**src/rtl/debug_avalon_ctrl_if.sv**
```systemverilog
// debug_avalon_ctrl_if: host-side Avalon-MM register port of the debug controller
interface debug_avalon_ctrl_if;
    logic [2:0]  avs_address;
    logic        avs_chipselect;
    logic        avs_read;
    logic        avs_write;
    logic [31:0] avs_writedata;
    logic [31:0] avs_readdata;
    logic        avs_waitrequest;
    modport master (
        output avs_address, avs_chipselect, avs_read, avs_write, avs_writedata,
        input  avs_readdata, avs_waitrequest
    );
    modport slave (
        input  avs_address, avs_chipselect, avs_read, avs_write, avs_writedata,
        output avs_readdata, avs_waitrequest
    );
endinterface

```
**src/rtl/debug_avalon_ctrl.sv**
```systemverilog
// debug_avalon_ctrl: turns host register accesses into one-shot debug transactions on the memory interconnect
module debug_avalon_ctrl #(
    parameter int TIMEOUT_CYCLES = 1024
) (
    input  logic                clk,
    input  logic                reset_n,
    debug_avalon_ctrl_if.slave  avs,
    output logic [2:0]          mode,
    output logic [31:0]         debugAddress,
    output logic [31:0]         DEBUGWrite,
    output logic                chipselect_debug,
    input  logic [31:0]         dataReadDebug,
    input  logic                doneExt,
    input  logic                doneInstr
);
    localparam int CW = $clog2(TIMEOUT_CYCLES);
    typedef enum logic [2:0] {S_IDLE, S_ARM, S_ISSUE, S_WAIT, S_CAPTURE} state_t;
    state_t state;
    logic [2:0] cmd, code;
    logic [31:0] rdata, rd_mux, status;
    logic done_f, timeout_f, overrun_f, illegal_f;
    logic [CW-1:0] cnt;
    logic wr, rd, busy, legal, start, sel_done, is_pc, is_read, counting, expire, set_done, set_ov, set_il;
    logic [3:0] clr;
    assign avs.avs_waitrequest = 1'b0;
    always_comb begin
        wr       = avs.avs_chipselect && avs.avs_write;
        rd       = avs.avs_chipselect && avs.avs_read;
        code     = avs.avs_writedata[2:0];
        busy     = state != S_IDLE;
        legal    = code != 3'd0 && code != 3'd7;
        start    = wr && avs.avs_address == 3'd0 && !busy && legal;
        sel_done = (cmd == 3'd1 || cmd == 3'd3) ? doneExt : doneInstr;
        is_pc    = cmd == 3'd5 || cmd == 3'd6;
        is_read  = is_pc || cmd == 3'd1 || cmd == 3'd2;
        counting = state == S_ARM || state == S_WAIT;
        expire   = counting && cnt == CW'(TIMEOUT_CYCLES - 1);
        set_done = state == S_CAPTURE;
        set_ov   = wr && busy && avs.avs_address <= 3'd2;
        set_il   = wr && avs.avs_address == 3'd0 && !busy && !legal;
        clr      = (wr && avs.avs_address == 3'd4) ? avs.avs_writedata[4:1] : 4'd0;
        status   = {27'd0, illegal_f, overrun_f, timeout_f, done_f, busy};
        rd_mux   = avs.avs_address == 3'd0 ? {29'd0, cmd} :
                   avs.avs_address == 3'd1 ? debugAddress :
                   avs.avs_address == 3'd2 ? DEBUGWrite :
                   avs.avs_address == 3'd3 ? rdata :
                   avs.avs_address == 3'd4 ? status : 32'd0;
    end
    always_ff @(posedge clk or negedge reset_n) begin
        if (!reset_n) begin
            state            <= S_IDLE;
            cmd              <= 3'd0;
            mode             <= 3'd0;
            chipselect_debug <= 1'b0;
            debugAddress     <= 32'd0;
            DEBUGWrite       <= 32'd0;
            rdata            <= 32'd0;
            avs.avs_readdata <= 32'd0;
            done_f           <= 1'b0;
            timeout_f        <= 1'b0;
            overrun_f        <= 1'b0;
            illegal_f        <= 1'b0;
            cnt              <= '0;
        end else begin
            avs.avs_readdata <= rd ? rd_mux : 32'd0;
            if (wr && !busy && avs.avs_address == 3'd1) debugAddress <= avs.avs_writedata;
            if (wr && !busy && avs.avs_address == 3'd2) DEBUGWrite <= avs.avs_writedata;
            // hardware sets override a same-cycle host clear
            done_f    <= (done_f && !clr[0] && !start) || set_done;
            timeout_f <= (timeout_f && !clr[1] && !start) || expire;
            overrun_f <= (overrun_f && !clr[2]) || set_ov;
            illegal_f <= (illegal_f && !clr[3]) || set_il;
            cnt <= start ? '0 : counting ? cnt + CW'(1) : cnt;
            chipselect_debug <= state == S_ARM && !expire && !is_pc && !sel_done;
            if (expire) begin
                state <= S_IDLE;
                mode  <= 3'd0;
            end else begin
                case (state)
                    S_IDLE: if (start) begin
                        state <= S_ARM;
                        cmd   <= code;
                        mode  <= code;
                    end
                    S_ARM: state <= is_pc ? S_CAPTURE : !sel_done ? S_ISSUE : S_ARM;
                    S_ISSUE: state <= S_WAIT;
                    S_WAIT: state <= sel_done ? S_CAPTURE : S_WAIT;
                    S_CAPTURE: begin
                        state <= S_IDLE;
                        mode  <= 3'd0;
                        if (is_read) rdata <= dataReadDebug;
                    end
                    default: begin
                        state <= S_IDLE;
                        mode  <= 3'd0;
                    end
                endcase
            end
        end
    end
endmodule
```
**src/flat_wrapper.sv**
```systemverilog
// flat-port wrapper written by rule: the top's interface ports become plain ports
module debug_avalon_ctrl_flat 
#(
    parameter int TIMEOUT_CYCLES = 1024
)
  (clk, reset_n, mode, debugAddress, DEBUGWrite, chipselect_debug, dataReadDebug, doneExt, doneInstr, avs_avs_address, avs_avs_chipselect, avs_avs_read, avs_avs_write, avs_avs_writedata, avs_avs_readdata, avs_avs_waitrequest);
  debug_avalon_ctrl_if avs_i ();
  input  logic clk;
  input  logic reset_n;
  output logic [2:0] mode;
  output logic [31:0] debugAddress;
  output logic [31:0] DEBUGWrite;
  output logic chipselect_debug;
  input  logic [31:0] dataReadDebug;
  input  logic doneExt;
  input  logic doneInstr;
  input wire logic [$bits(avs_i.avs_address)-1:0] avs_avs_address;
  input wire logic [$bits(avs_i.avs_chipselect)-1:0] avs_avs_chipselect;
  input wire logic [$bits(avs_i.avs_read)-1:0] avs_avs_read;
  input wire logic [$bits(avs_i.avs_write)-1:0] avs_avs_write;
  input wire logic [$bits(avs_i.avs_writedata)-1:0] avs_avs_writedata;
  output wire logic [$bits(avs_i.avs_readdata)-1:0] avs_avs_readdata;
  output wire logic [$bits(avs_i.avs_waitrequest)-1:0] avs_avs_waitrequest;
  assign avs_i.avs_address = avs_avs_address;
  assign avs_i.avs_chipselect = avs_avs_chipselect;
  assign avs_i.avs_read = avs_avs_read;
  assign avs_i.avs_write = avs_avs_write;
  assign avs_i.avs_writedata = avs_avs_writedata;
  assign avs_avs_readdata = avs_i.avs_readdata;
  assign avs_avs_waitrequest = avs_i.avs_waitrequest;
  debug_avalon_ctrl #(.TIMEOUT_CYCLES(TIMEOUT_CYCLES)) u_core (.clk(clk), .reset_n(reset_n), .avs(avs_i), .mode(mode), .debugAddress(debugAddress), .DEBUGWrite(DEBUGWrite), .chipselect_debug(chipselect_debug), .dataReadDebug(dataReadDebug), .doneExt(doneExt), .doneInstr(doneInstr));
endmodule
```
**config.mk**
```make
export PLATFORM = asap7
export DESIGN_NAME = debug_avalon_ctrl_flat
export DESIGN_NICKNAME = d
export VERILOG_FILES = /design/src/rtl/debug_avalon_ctrl_if.sv /design/src/rtl/debug_avalon_ctrl.sv /design/src/flat_wrapper.sv
export SDC_FILE = /design/constraint.sdc
export NUM_CORES = 1
export LEC_CHECK = 0
export ABC_AREA = 1
export BUFFER_PORTS_ARGS = -buffer_cell BUFx4_ASAP7_75t_R
export CAP_MARGIN = 0
export CORE_ASPECT_RATIO = 1.2
export CORE_MARGIN = 0.5
export CORE_UTILIZATION = 30
export CORNER = WC
export CTS_BUF_LIST = BUFx16f_ASAP7_75t_R
export DETAILED_ROUTE_END_ITERATION = 10
export PLACE_DENSITY = 0.48
export SKIP_LAST_GASP = 1
export SLEW_MARGIN = 20
export SYNTH_ARGS = -nofsm -noshare
export SYNTH_HDL_FRONTEND = slang
export SYNTH_SLANG_ARGS = --single-unit
```
**constraint.sdc**
```tcl
# times in ps, capacitances in fF
create_clock -name clk -period 500 [get_ports clk]
set_input_delay 25 -clock clk [delete_from_list [all_inputs] [get_ports clk]]
set_output_delay 25 -clock clk [all_outputs]
set_load 2 [all_outputs]
```
==> results.ini, run 1 <==
[outcome]
status = finished clean

[setup_path]
crit-reg2reg-launch = u_core.state[0]
endpoint = u_core.debugAddress[15]
start_kind = flop
cp.arrival_ps = 507
cp-end-kind = flop
rrSetupSlack_ps = 41
critical_path.max_fanout = 32
critical_path_required_ps = 548
reg2regPathDepth = 5
path_class = flop to flop
cp-startpoint = u_core.state[0]
rr_endpoint = u_core.debugAddress[15]

[clock_network]
clock_latency_ps = 84
htree_levels = 4
cts.path.max_buffers = 2
cts_buffers = 17
cts_root_buf = BUFx16f
cts_tree = done
clk_pin_slew_ps = 17
clock-sinks = 152

[yosys]
ys_types = 34
ys_seq_area_frac = 0.528
synth-compound-area-share = 0.209
synth_seq_cells = 152
synth-simple-area-share = 0.160
async_flop_share = 1.00
synth_top_area_frac = 0.528
synth_adder_area_share = 0
synth_xor_area_frac = 0.00147
postSynthCellCount = 758
ys.flop_type = DFFASRHQNx1
syn_area_sq_um = 109
avgSynthCellArea_sq_um = 0.144
synth_warnings = 1
yosys.area.top_type = DFFASRHQNx1
synth_common_cells = INVx1, DFFASRHQNx1, NOR2x1
synth_most_common_cell = INVx1
synth_comb_area_leader = compound AO/OA/AOI/OAI gates
synth_area_leaders = DFFASRHQNx1, NOR2x1, INVx1

[timing]
tns_ps = 0
setup_violations = 0
slew_headroom = 0.313
grt_setup_unrepaired = no
fin_crit_ps = 459
finalClockSkew_ps = 7.12
fmax_mhz = 2180
finalHoldViolations = 0
period_share = 0.918
drv_slew = 0
layout_setup_ws_ps = 40.9
worstMarginPinSlew_ps = 220

[pwr]
irDropWorstVdd_uv = 3200
p_sw_w = 0.000417
powerDensity_mw_per_mm2 = 8330
comb_power_share = 0.393
clockPowerShare = 0.255
internal_power_w = 0.000794
power.share.sequential = 0.352
power_leakage_nw = 1560
power_w = 0.00121
p_sw_frac = 0.344

[final_layout]
drive_above_1_share = 0.287
final_util = 0.404
syn_to_final_growth_pct = 33.3
fill_cells = 1926
n_antenna_cell = 0
fin_cells = 1281
fin_nets = 1189

[die]
die_w_um = 18.4
die-area_sq_um = 403
row_count = 77
dieHeight_um = 21.9
core_area_sq_um = 360
start_util = 0.303
pin_count = 175

[detailed_routing]
route.detailed.wl_per_inst_um = 2.09
viasPerCell = 6.09
vias = 7802
wirelength_mm = 2.68
drtIter0Drc = 121
dr.pass1.iters = 2
final_antenna_net_count = 0
drc = 0

[global_route]
globalRouteTotalUtil = 0.0839
grt_max_degree = 46
grt_overflow = 0
grt_pass1_wl_mm = 4.10
grt_pass1_vias = 7365

[placed_design]
place_congestion = 0.543
pre_cts_slack_ps = 50.8
dpl.cell_count = 1219
dpl.hpwl_mm = 1.89
io_buffers = 173

[hold_path]
holdCritPathClass = input port to flop

[run]
max-cap-violations = 0

==> cell type report <==
type / count / area [sq um] / area share
repair buffers: 225 / 22.4 / 0.154
well taps: 154 / 4.49 / 0.0309
clock buffers: 17 / 5.45 / 0.0375
multi-input cells: 395 / 40.5 / 0.278
clock inverters: 14 / 0.875 / 0.00601
tie cells: 153 / 6.69 / 0.0460
flip-flops and latches: 152 / 57.6 / 0.396
inverters: 171 / 7.55 / 0.0519
==> cell usage in the layout (no fill, tap or decap), types with 5 or more instances in the layout <==
master         n
BUFx6f         5
TIEHIx1      152
AND3x1        24
BUFx3          6
INVx1        172
OA21x2        20
OR4x1         10
BUFx16f       17
NAND2x2        5
AOI22x1       31
AOI21x1       41
NAND2x1       50
BUFx2         37
NOR2x1        85
AO21x1        65
OAI21x1       10
DFFASRHQNx1  152
BUFx4        172
INVx2          7
AO21x2        31
==> cells by family after synthesis <==
kind of cell    after synthesis
flops                       152
compound gates              207
xor+xnor                      1
other cells                   2
buf+inv                     209
simple gates                187
==> through the flow <==
stage | cell area, sq um | hold slack, ps
global route | 146 | 0.165
detailed placement | 137 | 58.2
floorplan | 116 | -3.25
global placement | 137 | 56.5
CTS | 145 | 0.659
finish | 146 | 6.12
==> critical path: stages, from the launching register on <==
cell and delay, ps:
DFFASRHQNx1 124, NAND3x2 74, NOR2x2 42, NAND2x2 24
BUFx3 80, AO21x2 61
==> power by group through the flow <==
stage | logic, W | clock network (W) | registers (W)
floorplan | 0.000323 | 0 | 0.000427
global placement | 0.000475 | 0 | 0.000431
detailed placement | 0.000477 | 0 | 0.000432
CTS | 0.000482 | 0.000315 | 0.000428
global route | 0.000504 | 0.000326 | 0.000432
finish | 0.000476 | 0.000309 | 0.000427
==> worst min-delay path by stage <==
stage | from | to | cells past startpoint | slack, ps
floorplan | reset_n | u_core.DEBUGWrite[0] | 0 | -3
global placement | reset_n | u_core.DEBUGWrite[19] | 1 | 56
detailed placement | reset_n | u_core.debugAddress[19] | 1 | 58
CTS | dataReadDebug[12] | u_core.rdata[12] | 3 | 0.7
global route | dataReadDebug[24] | u_core.rdata[24] | 3 | 0.2
finish | dataReadDebug[14] | u_core.rdata[14] | 3 | 6
==> layer usage <==
metal	wire length [um]	track usage	up-vias
M7	0	0	-
M6	0	0	0
M5	74	0.0228	0
M4	141	0.0230	108
M3	1360	0.173	339
M2	1110	0.192	4417
M1	-	-	2938
==> registers in the layout, summed over array words and instances, names as in the netlist <==
| signal | count |
|---|---|
| u_core.chipselect_debug | 1 |
| u_core.avs.avs_readdata | 32 |
| u_core.timeout_f | 1 |
| u_core.debugAddress | 32 |
| u_core.cmd | 3 |
| u_core.overrun_f | 1 |
| u_core.done_f | 1 |
| u_core.rdata | 32 |
| u_core.DEBUGWrite | 32 |
| u_core.state | 3 |
| u_core.mode | 3 |
| u_core.cnt | 10 |
| u_core.illegal_f | 1 |
==> what timing repair did <==
action                                 4_1_cts  5_1_grt
endpoints found under the hold margin       99        1
setup buffers                                0        0
resized for setup                            0        0
hold buffers                                28        1
No activity file was read; power rests on OpenSTA's default activity.
==> run 2: changes to the inputs <==
Settings changed: PLACE_DENSITY 0.48 to 0.46.
==> run 2 against run 1 <==
Effect of this change:
- die area unchanged
- flip-flop and latch count unchanged
- setup slack better by 2.9 ps
- routed wire length up 0.78%
- critical path type unchanged
- largest power group unchanged
==> results.ini, run 2 (synthesis results as in run 1) <==
[final_layout]
n_antenna_cell = 0
syn_to_final_growth_pct = 32.9
layout_commonest_cell = BUFx4
fill_cells = 1925
fin_nets = 1183
drive_above_1_share = 0.284
mostFrequentLayoutCells = BUFx4, INVx1, DFFASRHQNx1, TIEHIx1, NOR2x1

[timing]
slew_headroom = 0.430
tns_ps = 0
worstMarginPinSlew_ps = 182
hold_slack_ps = 4.48
finalClockSkew_ps = 7.06
setup_violations = 0
fin_crit_ps = 456
drv_slew = 0
period_share = 0.912
fmax_mhz = 2190
grt_setup_unrepaired = no
finalHoldViolations = 0

[clock_network]
cts_buffers = 17
cts_root_buf = BUFx16f
clock_latency_ps = 84
clk_pin_slew_ps = 18
cts-resized-gates = 0
cts_tree = done
cts.path.max_buffers = 2
clock-sinks = 152
htree_levels = 4

[detailed_routing]
vias = 7704
final_antenna_net_count = 0
viasPerCell = 6.04
drc = 0
drtIter0Drc = 180
wl_m3_mm = 1.38
wl_m2_mm = 1.10
route.detailed.wl_per_inst_um = 2.12
route.m4.wl_um = 153
wirelength_mm = 2.70
dr.pass1.iters = 3

[die]
row_count = 77
die_w_um = 18.4
die-area_sq_um = 403
dieHeight_um = 21.9
start_util = 0.303
core_area_sq_um = 360
pin_count = 175

[pwr]
internal_power_w = 0.000794
irDropWorstVdd_uv = 3100
powerDensity_mw_per_mm2 = 8350
power.share.sequential = 0.352
comb_power_share = 0.392
clockPowerShare = 0.256
p_sw_frac = 0.343
power_leakage_nw = 1550
p_sw_w = 0.000415

[setup_path]
cp.arrival_ps = 504
path_class = flop to flop
critical_path.max_fanout = 32
crit-reg2reg-launch = u_core.state[0]
cp-startpoint = u_core.state[0]
cp-end-kind = flop
critical_path_required_ps = 548
start_kind = flop

[run]
max-cap-violations = 0

[global_route]
grt_overflow = 0
grt_pass1_wl_mm = 4.10
grt_pass1_vias = 7260
globalRouteTotalUtil = 0.0844
grt_max_degree = 62

[hold_path]
holdCritPathClass = input port to flop
hold_start = dataReadDebug[15]

[placed_design]
place_congestion = 0.516
io_buffers = 173
dpl.hpwl_mm = 1.89

[outcome]
status = finished clean

## run 2: changes by cell type in the layout (fill, tap and decap cells not counted), sizes merged
cell,delta
BUF,-6
## run 2: per-stage QoR
step / total power (W) / std cells / worst slack, ps / util / instance area, sq um
6_report: 0.00121 / 1275 / 43.8 / 0.402 / 145
5_1_grt: 0.00126 / 1275 / 22.8 / 0.402 / 145
4_1_cts: 0.00122 / 1273 / 41.2 / 0.401 / 144
3_5_place_dp: 0.000907 / 1220 / 47.3 / 0.379 / 137
3_3_place_gp: 0.000906 / 1220 / 54.4 / 0.379 / 137
2_1_floorplan: 0.000750 / 909 / 95.6 / - / 116
## run 2: worst paths after layout
check	end	slack (ps)	depth (start not counted)
max reg2reg	u_core.DEBUGWrite[30]	44	5
max	u_core.DEBUGWrite[30]	44	5
max in group asynchronous	u_core.DEBUGWrite[11]	320	4
min in group asynchronous	u_core.debugAddress[15]	5	3
min reg2reg	u_core.mode[1]	84	1
min	u_core.rdata[15]	4	3
## run 2: power by group through the flow
stage,Combinational (W),Sequential [W],Clock [W]
after floorplan,0.000323,0.000427,0
after global placement,0.000475,0.000431,0
after detailed placement,0.000476,0.000431,0
after CTS,0.000480,0.000427,0.000315
after global routing,0.000504,0.000433,0.000325
final,0.000475,0.000427,0.000309
## run 2: worst max-delay path, stage by stage (launching register included)
cell         delay [ps]
DFFASRHQNx1         124
NAND3x2              76
NOR2x2               43
NAND2x2              23
BUFx3                86
AO21x2               60
## run 2: repair_timing
action                                  in CTS  in global routing
endpoints found under the hold margin       96                  0
hold buffers                                22                  0
endpoints found under the setup margin       0                  0
setup buffers                                0                  0
## run 2: layout make-up
cell class | instances | area, sq um | share of cell area
Clock inverter | 14 | 0.875 | 0.00603
Clock buffer | 17 | 5.45 | 0.0376
Inverter | 171 | 7.55 | 0.0521
Sequential cell | 152 | 57.6 | 0.397
Timing Repair Buffer | 219 | 21.9 | 0.151
Tie cell | 153 | 6.69 | 0.0461
Multi-Input combinational cell | 395 | 40.5 | 0.279
Tap cell | 154 | 4.49 | 0.0310
## run 2: routing by layer
| metal | share of wire | global-route usage |
|---|---|---|
| M2 | 0.41 | 0.193 |
| M3 | 0.51 | 0.175 |
| M4 | 0.057 | 0.0230 |
| M5 | 0.026 | 0.0230 |
| M6 | 0 | 0 |
| M7 | 0 | 0 |
